### config.mk
export PLATFORM = asap7
export DESIGN_NAME = reg_bank32
export DESIGN_NICKNAME = d
export VERILOG_FILES = /design/src/rtl/rv_pkg.sv /design/src/rtl/reg_bank32_decoder5x32.sv /design/src/rtl/reg_bank32.sv
export SDC_FILE = /design/constraint.sdc
export NUM_CORES = 1
export LEC_CHECK = 0
export BUFFER_PORTS_ARGS = -buffer_cell BUFx4_ASAP7_75t_R
export CAP_MARGIN = 20
export CORE_AREA = 1 1 37.2 37.4
export CORNER = TC
export DETAILED_ROUTE_END_ITERATION = 10
export DIE_AREA = 0 0 38.2 38.4
export HOLD_SLACK_MARGIN = 6.0
export PLACE_DENSITY = 0.71
export SLEW_MARGIN = 30
export SYNTH_ARGS = -nofsm -noshare
export SYNTH_HDL_FRONTEND = slang
export SYNTH_SLANG_ARGS = --single-unit
### constraint.sdc
# times in ps, capacitances in fF
create_clock -name clk -period 505 [get_ports clk]
set_input_delay 101 -clock clk [delete_from_list [all_inputs] [get_ports clk]]
set_output_delay 101 -clock clk [all_outputs]
set_load 5 [all_outputs]
### src/rtl/rv_pkg.sv
// Shared types and sizes for the integer datapath.
// Imported by the register bank and its decoders.
package rv_pkg;

    localparam int XLEN       = 32;
    localparam int NREG       = 32;
    localparam int REG_ADDR_W = 5;

    typedef logic [XLEN-1:0]       word_t;
    typedef logic [REG_ADDR_W-1:0] reg_addr_t;
    typedef logic [NREG-1:0]       reg_mask_t;

    function automatic logic is_x0(input reg_addr_t a);
        return a == '0;
    endfunction

endpackage

### src/rtl/reg_bank32_decoder5x32.sv
// 5-to-32 one-hot decoder with enable.
// All outputs are low when en is low.
module decoder5x32
    import rv_pkg::*;
(
    input  logic      en,
    input  reg_addr_t a,
    output reg_mask_t y
);

    always_comb begin
        y = '0;
        if (en) begin
            y[a] = 1'b1;
        end
    end

endmodule

### src/rtl/reg_bank32.sv
// 32 x XLEN architectural register file with busy scoreboard
// and a wrapping count of committed writes.
module reg_bank32
    import rv_pkg::*;
#(
    parameter bit ZERO_REG = 1'b1
) (
    input  logic        clk,
    input  logic        rst,
    input  logic        we,
    input  reg_addr_t   waddr,
    input  word_t       wdata,
    input  logic        mark_en,
    input  reg_addr_t   mark_addr,
    output word_t       q0,
    output word_t       q1,
    output word_t       q2,
    output word_t       q3,
    output word_t       q4,
    output word_t       q5,
    output word_t       q6,
    output word_t       q7,
    output word_t       q8,
    output word_t       q9,
    output word_t       q10,
    output word_t       q11,
    output word_t       q12,
    output word_t       q13,
    output word_t       q14,
    output word_t       q15,
    output word_t       q16,
    output word_t       q17,
    output word_t       q18,
    output word_t       q19,
    output word_t       q20,
    output word_t       q21,
    output word_t       q22,
    output word_t       q23,
    output word_t       q24,
    output word_t       q25,
    output word_t       q26,
    output word_t       q27,
    output word_t       q28,
    output word_t       q29,
    output word_t       q30,
    output word_t       q31,
    output logic [31:0] busy,
    output logic [15:0] wr_count
);

    word_t     regs [NREG];
    reg_mask_t busy_r;
    reg_mask_t wr_oh;
    reg_mask_t mk_oh;
    logic      wr_ok;
    logic      mk_ok;

    // Index 0 is filtered before decode so discarded writes never count.
    assign wr_ok = we && !(ZERO_REG && is_x0(waddr));
    assign mk_ok = mark_en && !(ZERO_REG && is_x0(mark_addr));

    decoder5x32 u_wr_dec (
        .en (wr_ok),
        .a  (waddr),
        .y  (wr_oh)
    );

    decoder5x32 u_mk_dec (
        .en (mk_ok),
        .a  (mark_addr),
        .y  (mk_oh)
    );

    always_ff @(posedge clk) begin
        if (rst) begin
            for (int i = 0; i < NREG; i++) begin
                regs[i] <= '0;
            end
            busy_r   <= '0;
            wr_count <= '0;
        end else begin
            for (int i = 0; i < NREG; i++) begin
                if (wr_oh[i]) begin
                    regs[i] <= wdata;
                end
                // A fresh mark supersedes the retiring producer.
                if (mk_oh[i]) begin
                    busy_r[i] <= 1'b1;
                end else if (wr_oh[i]) begin
                    busy_r[i] <= 1'b0;
                end
            end
            wr_count <= wr_count + {15'd0, wr_ok};
        end
    end

    assign busy = ZERO_REG ? {busy_r[NREG-1:1], 1'b0} : busy_r;

    assign q0  = ZERO_REG ? '0 : regs[0];
    assign q1  = regs[1];
    assign q2  = regs[2];
    assign q3  = regs[3];
    assign q4  = regs[4];
    assign q5  = regs[5];
    assign q6  = regs[6];
    assign q7  = regs[7];
    assign q8  = regs[8];
    assign q9  = regs[9];
    assign q10 = regs[10];
    assign q11 = regs[11];
    assign q12 = regs[12];
    assign q13 = regs[13];
    assign q14 = regs[14];
    assign q15 = regs[15];
    assign q16 = regs[16];
    assign q17 = regs[17];
    assign q18 = regs[18];
    assign q19 = regs[19];
    assign q20 = regs[20];
    assign q21 = regs[21];
    assign q22 = regs[22];
    assign q23 = regs[23];
    assign q24 = regs[24];
    assign q25 = regs[25];
    assign q26 = regs[26];
    assign q27 = regs[27];
    assign q28 = regs[28];
    assign q29 = regs[29];
    assign q30 = regs[30];
    assign q31 = regs[31];

endmodule

# Yosys cells after proc, flatten, opt, wreduce, memory -nomap -nowiden
# Memories as Yosys holds them, arrays and structs flattened.
# Cells that the tools add are included.
dict set report word_totals {
  register_bits 47
  ramBits 1024
  inputBits 46
  wordCells 307
  memories 1
}
dict set report op_classes {
  addsub 1
  magnitude_cmp 4
  mux 198
  n_bitwise 32
  reduce_logical 39
}
# memory words word_bits read_ports rd_ports_with_merged_regs write_ports line_no
set mem_list {}
lappend mem_list {regs 32 32 31 0 32 reg_bank32.sv:51} ;# word_t regs [NREG];
# cell n
set op_table {}
lappend op_table {{two-way mux 32 bit} 34}
lappend op_table {{two-way mux 1 bit} 162}
lappend op_table {{nonzero test 2 bit} 31}
lappend op_table {{bitwise OR 1 bit} 32}
lappend op_table {{adder 16 x 1 -> 16 bit} 1}
lappend op_table {{less-than comparator 5 x 6 -> 1 bit (second input constant)} 2}
lappend op_table {{demux 1 bit (select 5 bit)} 2}
lappend op_table {{>= comparator 5 x 1 -> 1 bit (second input constant)} 2}
lappend op_table {{zero test 5 bit} 2}
lappend op_table {{logical AND 1 bit} 4}
lappend op_table {{zero test 1 bit} 2}

# Longest topological paths before layout
# Gate-level depths: netlist (run 1).
dict set report logic_depth {
  word_depth 9
  depth_mapped 7
  mapped_depth_nobuf 4
}

# Modules after synthesis
# From an unflattened synthesis (run 1), not the netlist that was laid out.
dict set report hier_totals {
  hier_cells 4769
  area_unflattened_um2 607.782
}
# module instances cells_per_inst area_each_um2 seq_area_each_um2
set modules_own_cells {}
lappend modules_own_cells {reg_bank32 1 4663 597.838 302.972}
lappend modules_own_cells {decoder5x32 2 53 4.972 0.000}

# Worst setup path before layout (run 1)
# Ideal clock, no wire load.
dict set report synth_path {
  path_type {input-to-reg}
  start {input port waddr[4]}
  end {memory regs[0][100] (netlist bit)}
  setup_ps 20.1
  arrival_ps 291.8
  required_time_ps 484.9
  path_slack_ps 193.1
  stages 7
  cell_sequence {BUFx6f OR2x2 OR4x1 BUFx3 BUFx3 NAND2x1 OA211x2}
}
# item line_no
set synth_rtl {}
lappend synth_rtl {{from (decl)} reg_bank32.sv:11} ;# input reg_addr_t waddr,
lappend synth_rtl {{to (decl)} reg_bank32.sv:51}

# Final worst setup path (run 1)
dict set report layout_path {
  start {register wr_count[7]}
  end {output port wr_count[7]}
}
# item line_no
set layout_rtl {}
lappend layout_rtl {{from (decl)} reg_bank32.sv:48} ;# output logic [15:0] wr_count
lappend layout_rtl {{from (signal assigned)} reg_bank32.sv:93} ;# wr_count <= wr_count + {15'd0, wr_ok};
# No word-level cell between the ends.

==> qor.yml, run 1 <==
clock_tree:
  cts_buffers: 54
  insertion_delay_ps: 112
  cts_setup_buffers: 0
  cts.sinks: 1039
  cts_tree: "built"
  clkTransAtPathRegs_ps: 21
  cts_hold_buf: 0
  htree_num_levels: 2
  clock_path_buffers: 3
  clockRootBuffer: "BUFx8"
  ctsResizeCount: 0
timing:
  period_needed_ps: 353
  worst_pin_slew_ps: 231
  setup_viol: 0
  fin_ws_ps: 152
  rsz0062_at_grt: "no"
  final_max_slew_viol_count: 0
  slew-limit-headroom: 0.278
  finalCritPeriodShare: 0.698
  fin_skew_ps: 6.65
  max_freq_mhz: 2840
  tns_ps: 0
  hold_violations: 0
yosys:
  syn_avg_cell_area_um2: 0.129
  synth_seq_area_share: 0.498
  synthCells: 4715
  async_flop_share: 0
  synth.most_common_cell: "INVx1"
  synth_common_cells: "INVx1, DFFHQNx1, OA211x2, NAND2x1, BUFx2"
  syn_area_um2: 608
  yosys-top-cells-area: "DFFHQNx1, OA211x2, NAND2x1"
  ys_warn_count: 1
  ys.flop_type: "DFFHQNx1"
  yosysTopAreaCell: "DFFHQNx1"
  ys_types: 30
  synth-seq-cells: 1039
  yosysTopAreaCellShare: 0.498
global_routing:
  overflow: 0
  grtUsageTotal: 0.153
  grt_pass1_wl_mm: 27.0
  grt_pass1_vias: 39300
  grt_max_degree: 173
power:
  powerDensity_nw_per_um2: 6380
  p_leak_uw: 0.831
  ir_worst_vdd_mv: 3.22
routing:
  postRouteAntennaNets: 0
  drt-m2-wl_mm: 6.82
  drc: 0
  dr.first_iter.drc_count: 1517
  wl_per_cell_um: 3.35
  via_per_inst: 8.07
  wl_m3_mm: 8.79
  routed_wirelength_mm: 19.7
  wl_m4_mm: 3.18
  vias: 47500
  drt_first_pass_iters: 4
critical_path:
  cp-start-kind: "flip-flop"
  path_buf_inv: 2
  crit_fanout: 5
  arrival_ps: 252
  end_kind: "output pin"
  r2r_start: "wr_count[1]$_SDFF_PP0_"
  critPathLaunch: "wr_count[7]$_SDFF_PP0_"
  crit_required_ps: 404
  worstSetupPathType: "reg -> out"
  worst_path_max_delay_cell: "DFFHQNx1"
  max_stage_delay_ps: 69
  crit_chain: "INVx1 > BUFx4"
  path_delay_family: "buffers and inverters"
placement:
  dp_cells: 5789
  dp_hpwl_mm: 13.4
  numPortBuffers: 1084
  gp_congestion: 0.601
  pre_cts_ws_ps: 101
die:
  start_util: 0.465
  core_um2: 1310
  dieArea_um2: 1470
  rows: 134
  die_x_um: 38.2
  die_y_um: 38.4
  ioPinCount: 1118
final_layout:
  areaGrowthSynthToFinish_pct: 19.2
  nets: 5555
  drive_gt1_frac: 0.418
  antenna_cells: 0
  fin_cells: 5886
hold_path:
  hold_path_startpoint: "rst"
  hold_path_class: "in -> reg"
outcome:
  status: "complete, no violations"
run:
  cap_violations: 0
[power by group]
part           leakage, µW  internal, µW  switching [µW]
combinational        0.569           117             234
clock               0.0348           912             862
sequential           0.228          2480            21.5
[through the flow]
| step | area [µm²] | hold slack [ps] | power (µW) | util |
|---|---|---|---|---|
| floorplan | 610 | 67.7 | 2840 | - |
| global placement | 702 | 66.9 | 2940 | 0.537 |
| detailed placement | 702 | 67.3 | 2940 | 0.537 |
| CTS | 725 | 6.20 | 4630 | 0.555 |
| global route | 725 | 9.15 | 4700 | 0.555 |
| finish | 725 | 14.5 | 4630 | 0.555 |
[state kept, by name, summed over array words and instances, names as in the netlist]
register,count
regs,992
wr_count,16
busy_r,31
[cell type report]
class	instances	area, µm²
Fill cell	6583	582
Sequential cell	1039	303
Multi-Input combinational cell	2141	220
Timing Repair Buffer	1189	123
Inverter	1051	46.1
Clock buffer	88	22.0
Tap cell	336	9.80
Tie cell	33	1.44
Clock inverter	9	0.977
[per-layer routing]
layer  global-route usage  part of all wire  up-vias
M7                      0           0.00025        -
M6                      0           0.00066        2
M5                 0.0388             0.045       16
M4                 0.0688              0.16      823
M3                  0.288              0.45     4319
M2                  0.358              0.35    25800
M1                      -                 -    16600
[cell families (layout without fill, tap and decap cells)]
family,Yosys count,count (layout),synth area share
xor+xnor,3,3,0.000791
compound gates,1042,1042,0.200
flops,1039,1039,0.498
simple gates,1096,1096,0.160
buf+inv,1534,2337,0.141
other cells,1,33,0.0000719
[layout by cell type (no fill, tap or decap), drive strengths merged, types with 2 or more instances in the layout]
master  netlist  layout
AND2         11      11
AND3         17      17
AND4          5       5
AND5          2       2
AO21          5       5
AO32         25      25
AO33          6       6
AOI21         5       5
BUF         483    1277
DFFHQN     1039    1039
INV        1051    1059
NAND2       870     870
NAND3         2       2
NOR2          9       9
NOR3          6       6
OA21          6       6
OA211       994     994
OR2           8       8
OR3         134     134
OR4          18      18
OR5          14      14
TIELO         1      33
XNOR2         3       3
[worst register-to-register path: stages (launching register included)]
cell and delay, ps:
DFFHQNx1 70, INVx1 26, AND5x2 75, AND3x1 48, OA21x2 25
[final timing paths]
path / endpoint / slack [ps] / depth (start not counted)
max reg2reg: wr_count[12]$_SDFF_PP0_ / 245 / 4
min: wr_count[11]$_SDFF_PP0_ / 15 / 2
max: wr_count[7] / 152 / 2
min reg2reg: busy_r[28]$_SDFFE_PP0P_ / 68 / 2
No activity file was read; power rests on OpenSTA's default activity.
==> run 2: changes to the inputs <==
--- a/config.mk
+++ b/config.mk
@@ -5,14 +5,15 @@
 export SDC_FILE = /design/constraint.sdc
 export NUM_CORES = 1
 export LEC_CHECK = 0
+export ABC_AREA = 1
 export BUFFER_PORTS_ARGS = -buffer_cell BUFx4_ASAP7_75t_R
 export CAP_MARGIN = 20
-export CORE_AREA = 1 1 37.2 37.4
+export CORE_AREA = 1 1 36.9 37.1
 export CORNER = TC
 export DETAILED_ROUTE_END_ITERATION = 10
-export DIE_AREA = 0 0 38.2 38.4
+export DIE_AREA = 0 0 37.9 38.1
 export HOLD_SLACK_MARGIN = 6.0
-export PLACE_DENSITY = 0.71
+export PLACE_DENSITY = 0.7
 export SLEW_MARGIN = 30
 export SYNTH_ARGS = -nofsm -noshare
 export SYNTH_HDL_FRONTEND = slang
==> constraint.sdc (replaced) <==
# times in ps, capacitances in fF
create_clock -name clk -period 290 [get_ports clk]
set_input_delay 58 -clock clk [delete_from_list [all_inputs] [get_ports clk]]
set_output_delay 58 -clock clk [all_outputs]
set_load 5 [all_outputs]
==> run 2 against run 1 <==
Effect of this change:
- setup slack lost 140 ps
- flip-flop and latch count is the same
- sequential share of layout area grew 0.80 points
- non-clock buffer count grew 264
- register-to-register slack lost 210 ps
- clock-buffer cell count shrank 2
- first-iteration DRC count shrank 13%
- critical path type unchanged
- critical endpoint is now busy[9]
- largest cell class unchanged
- largest power group unchanged
- highest routed layer unchanged
==> qor.yml, run 2 <==
final_layout:
  drive_gt1_frac: 0.318  # -0.0997
  fin_util: 0.553  # -0.00219
  antenna_cells: 0  # unchanged
  fin_cells: 5805  # -1.4%
  seq_area_um2: 303  # unchanged
  layout_common_cells: "BUFx4, INVx1, DFFHQNx1"
  fillers: 6500  # -1.3%
  layout_commonest_cell: "BUFx4"
  nets: 5476  # -1.4%
  multi_input_area_um2: 173  # -21%
  largest_reg_flops: 992  # unchanged
  areaGrowthSynthToFinish_pct: 27.9
  top_regs: "regs x992, busy_r x31, wr_count x16"
  regMostFlops: "regs"
  final_cell_area_um2: 712  # -1.9%
global_routing:
  grt_pass1_wl_mm: 27.6  # +2.2%
  grt_max_degree: 60  # -65%
  grt_pass1_vias: 38800  # -1.3%
  overflow: 0  # unchanged
  grtUsageTotal: 0.163  # +0.00971
timing:
  fin_skew_ps: 10.7  # +4.03 ps
  setup_viol: 0  # unchanged
  slew-limit-headroom: 0.673  # +0.396
  fin_ws_ps: 8.45  # -144 ps
  rsz0062_at_grt: "yes"
  finalCritPeriodShare: 0.971
  period_needed_ps: 282
  final_max_slew_viol_count: 0  # unchanged
  worst_pin_slew_ps: 104  # -127 ps
  hold_violations: 0  # unchanged
  max_freq_mhz: 3550
yosys:
  ys.flop_type: "DFFHQNx1"
  synth.most_common_cell: "INVx1"
  yosysTopAreaCellShare: 0.544  # +0.0463
  synth-seq-cells: 1039  # unchanged
  synthCells: 4326  # -8.3%
  ys_warn_count: 1  # unchanged
  async_flop_share: 0  # unchanged
  syn_area_um2: 557  # -8.5%
  yosys-top-cells-area: "DFFHQNx1, AO32x1, INVx1"
  ys_types: 26  # -13%
  synth_common_cells: "INVx1, DFFHQNx1, AO21x1, AO32x1, AND3x1"
  syn_avg_cell_area_um2: 0.129  # -0.27%
  yosysTopAreaCell: "DFFHQNx1"
  synth_seq_area_share: 0.544  # +0.0463
power:
  ir_worst_vdd_mv: 6.43  # +100%
  power.total_uw: 8210  # +77%
  powerDensity_nw_per_um2: 11500  # +81%
  p_leak_uw: 0.810  # -2.6%
die:
  ioPinCount: 1118  # unchanged
  die_y_um: 38.1  # -0.78%
  die_x_um: 37.9  # -0.79%
  dieArea_um2: 1440  # -1.6%
  start_util: 0.432  # -0.0331
  rows: 133  # -0.75%
  core_um2: 1290  # -1.5%
clock_tree:
  htree_num_levels: 2  # unchanged
  clkTransAtPathRegs_ps: 25  # +4 ps
  insertion_delay_ps: 110  # -2 ps
  cts_buffers: 54  # unchanged
  clock_path_buffers: 3  # unchanged
  cts_tree: "built"
  clockRootBuffer: "BUFx8"
  cts.sinks: 1039  # unchanged
placement:
  numPortBuffers: 1084  # unchanged
  place_area_um2: 682  # -2.9%
  dp_hpwl_mm: 15.3  # +15%
  dp_cells: 5642  # -2.5%
  gp_congestion: 0.605  # +0.60%
  pre_cts_ws_ps: -21.7  # -122 ps
hold_path:
  hold_path_class: "in -> reg"
critical_path:
  critPathLaunch: "busy_r[9]$_SDFFE_PP0P_"
  rr_endpoint: "wr_count[15]$_SDFF_PP0_"
  arrival_ps: 224  # -28 ps
  cp-start-kind: "flip-flop"
  crit_fanout: 2  # -3
  crit_end: "busy[9]"
  r2r_start: "wr_count[3]$_SDFF_PP0_"
  crit_required_ps: 232  # -172 ps
  worstSetupPathType: "reg -> out"
  reg2reg_depth: 10  # +6
  end_kind: "output pin"
  r2r_slack_ps: 31  # -214 ps
routing:
  via_per_inst: 8.09  # +0.35%
  vias: 47000  # -1.0%
  drt_first_pass_iters: 5  # +1
  dr.first_iter.drc_count: 1321  # -13%
  drc: 0  # unchanged
  routed_wirelength_mm: 20.6  # +4.7%
  postRouteAntennaNets: 0  # unchanged
  wl_per_cell_um: 3.55  # +6.2%
run:
  cap_violations: 0  # unchanged
outcome:
  status: "complete, no violations"
==> run 2: metal layers <==
metal | track usage | routed length [µm] | share of wire | up-vias
M1 | - | - | - | 16100
M7 | 0 | 7 | 0.00034 | -
M2 | 0.362 | 6550 | 0.32 | 25100
M3 | 0.320 | 9410 | 0.46 | 4931
M5 | 0.0417 | 1020 | 0.049 | 18
M4 | 0.0743 | 3630 | 0.18 | 865
M6 | 0 | 4 | 0.00019 | 4
==> run 2: timing repair <==
item,4_1_cts,5_1_grt
endpoints found under the setup margin,27,22
setup buffers,25,23
hold buffers,17,1
hold endpoints to repair,39,1
gates resized for setup,18,6
==> run 2: worst max-delay path, cell delays in order, from the launching register on <==
cell	delay, ps
DFFHQNx1	54
INVx2	20
BUFx4	36
==> run 2: stage by stage <==
stage          hold WS [ps]  setup TNS [ps]
2_1_floorplan          60.4               0
3_3_place_gp           62.3           -3256
3_5_place_dp           62.9           -4195
4_1_cts                6.06           -2.86
5_1_grt                6.96           -5.79
6_report               11.0               0
==> run 2: worst min-delay path by stage <==
stage	startpoint	endpoint	slack [ps]	depth (start not counted)
finish	wdata[27]	regs[0][571]$_SDFFCE_PN0P_	11	3
global route	wdata[27]	regs[0][571]$_SDFFCE_PN0P_	7	3
CTS	wdata[31]	regs[0][639]$_DFFE_PP_	6	4
detailed placement	regs[0][462]$_SDFFCE_PN0P_	regs[0][462]$_SDFFCE_PN0P_	63	2
global placement	regs[0][370]$_SDFFCE_PN0P_	regs[0][370]$_SDFFCE_PN0P_	62	2
floorplan	wr_count[5]$_SDFF_PP0_	wr_count[5]$_SDFF_PP0_	60	1
==> run 2: kinds of logic (layout without fill, tap and decap cells) <==
kind of cell | count (synthesis) | count (layout) | share of synthesized area
buf+inv | 1504 | 2618 | 0.144
compound gates | 1061 | 1061 | 0.195
flops | 1039 | 1039 | 0.544
simple gates | 719 | 719 | 0.116
xor+xnor | 2 | 2 | 0.000576
other cells | 1 | 33 | 0.0000786
==> run 2: area by class of cell <==
| type | instances | share of cell area |
|---|---|---|
| clock buffer | 86 | 0.0310 |
| tie | 33 | 0.00203 |
| clock inverter | 12 | 0.00285 |
| inverter | 1067 | 0.0659 |
| tap | 333 | 0.0136 |
| multi-input combinational | 1782 | 0.244 |
| timing repair buffer | 1453 | 0.215 |
| sequential | 1039 | 0.426 |
==> run 2: power by group <==
| part | switching, µW | total (µW) | internal, µW | leakage, µW |
|---|---|---|---|---|
| Clock | 1510 | 3120 | 1610 | 0.0354 |
| Combinational | 505 | 763 | 258 | 0.546 |
| Sequential | 23.2 | 4330 | 4300 | 0.228 |
| Total | 2040 | 8210 | 6170 | 0.810 |
==> run 3: changes to the inputs <==
--- a/config.mk
+++ b/config.mk
@@ -5,15 +5,14 @@
 export SDC_FILE = /design/constraint.sdc
 export NUM_CORES = 1
 export LEC_CHECK = 0
-export ABC_AREA = 1
 export BUFFER_PORTS_ARGS = -buffer_cell BUFx4_ASAP7_75t_R
 export CAP_MARGIN = 20
-export CORE_AREA = 1 1 36.9 37.1
+export CORE_AREA = 1 1 37.1 37.3
 export CORNER = TC
 export DETAILED_ROUTE_END_ITERATION = 10
-export DIE_AREA = 0 0 37.9 38.1
+export DIE_AREA = 0 0 38.1 38.3
 export HOLD_SLACK_MARGIN = 6.0
-export PLACE_DENSITY = 0.7
+export PLACE_DENSITY = 0.74
 export SLEW_MARGIN = 30
 export SYNTH_ARGS = -nofsm -noshare
 export SYNTH_HDL_FRONTEND = slang
==> run 3 against run 2 <==
Effect of this change:
- non-clock buffer count decreased by 38
- first-iteration DRC count rose by 3.2%
- die area is 1.1% higher
- highest routed layer is now M6
- clock skew decreased by 4.2 ps
- clock-buffer cell count fell by 2
- clock power hardly changed
- power fell by 0.63%
- largest power group unchanged
- design area up 5.9%
- global-route usage is 1.0 points lower
- flip-flop and latch count did not move
==> qor.yml, run 3 (same netlist as run 1, synthesis figures left out) <==
outcome:
  status: "complete, no violations"
routing:
  wl_per_cell_um: 3.19  # -10%
  dr.first_iter.drc_count: 1363  # +3.2%
  vias: 47900  # +2.0%
  drt-m2-wl_mm: 6.45  # -1.5%
  postRouteAntennaNets: 0  # unchanged
  wl_m3_mm: 8.85  # -5.9%
  routed_wirelength_mm: 19.5  # -5.4%
  via_per_inst: 7.83  # -3.2%
  wl_m4_mm: 3.37  # -7.2%
  highest_layer: "M6"
  drt_first_pass_iters: 4  # -1
  drc: 0  # unchanged
final_layout:
  top_regs: "regs x992, busy_r x31, wr_count x16"
  largest_reg_flops: 992  # unchanged
  nets: 5781  # +5.6%
  fin_util: 0.578  # +0.0250
  layout_common_cells: "BUFx4, DFFHQNx1, INVx1"
  drive_gt1_frac: 0.444  # +0.126
  regMostFlops: "regs"
  layout_commonest_cell: "BUFx4"
  antenna_cells: 0  # unchanged
  fin_cells: 6115  # +5.3%
  areaGrowthSynthToFinish_pct: 24.0
timing:
  hold_slack_ps: 19.3  # +8.30 ps
  fin_ws_ps: 6.29  # -2.16 ps
  fin_skew_ps: 6.51  # -4.16 ps
  rsz0062_at_grt: "yes"
  final_max_slew_viol_count: 0  # unchanged
  hold_violations: 0  # unchanged
  setup_viol: 0  # unchanged
  slew-limit-headroom: 0.108  # -0.565
  worst_pin_slew_ps: 285  # +181 ps
  max_freq_mhz: 3520  # -0.76%
  finalCritPeriodShare: 0.978  # +0.00745
  period_needed_ps: 284  # +2.16 ps
die:
  die_x_um: 38.1  # +0.53%
  core_um2: 1310  # +1.4%
  die_y_um: 38.3  # +0.52%
  start_util: 0.466  # +0.0338
  dieArea_um2: 1460  # +1.1%
  rows: 134  # +0.75%
  ioPinCount: 1118  # unchanged
hold_path:
  hold_path_class: "in -> reg"
  whs_path_depth: 2  # -1
placement:
  pre_cts_ws_ps: -12.1  # +9.60 ps
  numPortBuffers: 1084  # unchanged
  dp_cells: 5940  # +5.3%
  gp_congestion: 0.598  # -1.2%
  dp_hpwl_mm: 13.7  # -10%
global_routing:
  grtUsageTotal: 0.152  # -0.0105
  grt_pass1_vias: 40600  # +4.5%
  grt_pass1_wl_mm: 26.8  # -3.2%
  overflow: 0  # unchanged
  grt_max_degree: 161  # +170%
power:
  powerDensity_nw_per_um2: 10800  # -6.2%
  ir_worst_vdd_mv: 5.72  # -11%
  p_leak_uw: 0.897  # +11%
  power.total_uw: 8160  # -0.63%
clock_tree:
  clock_path_buffers: 3  # unchanged
  clockRootBuffer: "BUFx8"
  clkTransAtPathRegs_ps: 19  # -6 ps
  cts_buffers: 54  # unchanged
  cts.sinks: 1039  # unchanged
  cts_tree: "built"
  insertion_delay_ps: 112  # +2 ps
  htree_num_levels: 2  # unchanged
critical_path:
  worst_path_max_delay_cell: "OA211x2"
  cp-start-kind: "input pin"
  crit_fanout: 160  # +158
  worstSetupPathType: "in -> reg"
  cp_common_cell: "BUFx2"
  end_kind: "flip-flop"
  arrival_ps: 376  # +153 ps
  reg2reg_depth: 6  # -4
  crit_required_ps: 383  # +151 ps
  crit_chain: "BUFx2 > BUFx2 > BUFx4 > INVx4 > BUFx24 > OA211x2"
  max_stage_delay_ps: 107  # +53 ps
run:
  cap_violations: 0  # unchanged
==> run 3: repair_timing <==
action,4_1_cts,5_1_grt
hold buffers,22,0
endpoints found under the setup margin,22,41
setup buffers,18,35
resized for setup,20,8
endpoints found under the hold margin,38,0
==> run 3: where the power goes <==
group | internal [µW] | total (µW) | switching [µW]
Combinational | 236 | 654 | 418
Clock | 1620 | 3150 | 1530
Sequential | 4320 | 4360 | 37.1
==> run 3: final timing paths <==
path                            from                          to  slack, ps
min                        wdata[17]      regs[0][817]$_DFFE_PP_         19
max reg2reg   wr_count[5]$_SDFF_PP0_     wr_count[11]$_SDFF_PP0_         43
max                              rst  regs[0][489]$_SDFFCE_PN0P_          6
min reg2reg  busy_r[15]$_SDFFE_PP0P_     busy_r[15]$_SDFFE_PP0P_         67
==> run 3: routing by layer <==
metal / global-route usage / up-vias
M1: - / 17000
M2: 0.352 / 25800
M3: 0.293 / 4292
M4: 0.0664 / 785
M5: 0.0381 / 6
M6: 0 / 0
M7: 0 / -
==> run 3: critical path: cells and delay by family <==
kind                   cells  cell delay, ps
buffers and inverters      5             115
AOI/OAI and AO/OA          1             107
==> run 3: metrics by stage <==
step / area (µm²) / setup TNS (ps)
global route: 754 / -4.91
floorplan: 610 / 0
CTS: 751 / -1.92
global placement: 723 / -1791
finish: 754 / 0
detailed placement: 723 / -2860
==> run 3: area by class of cell <==
type	count	area, µm²
clock buffers	84	22.0
clock inverters	16	1.95
fillers	6301	551
inverters	1051	46.3
multi-input cells	2141	220
flip-flops and latches	1039	303
well taps	336	9.80
tie cells	33	1.44
repair buffers	1415	150
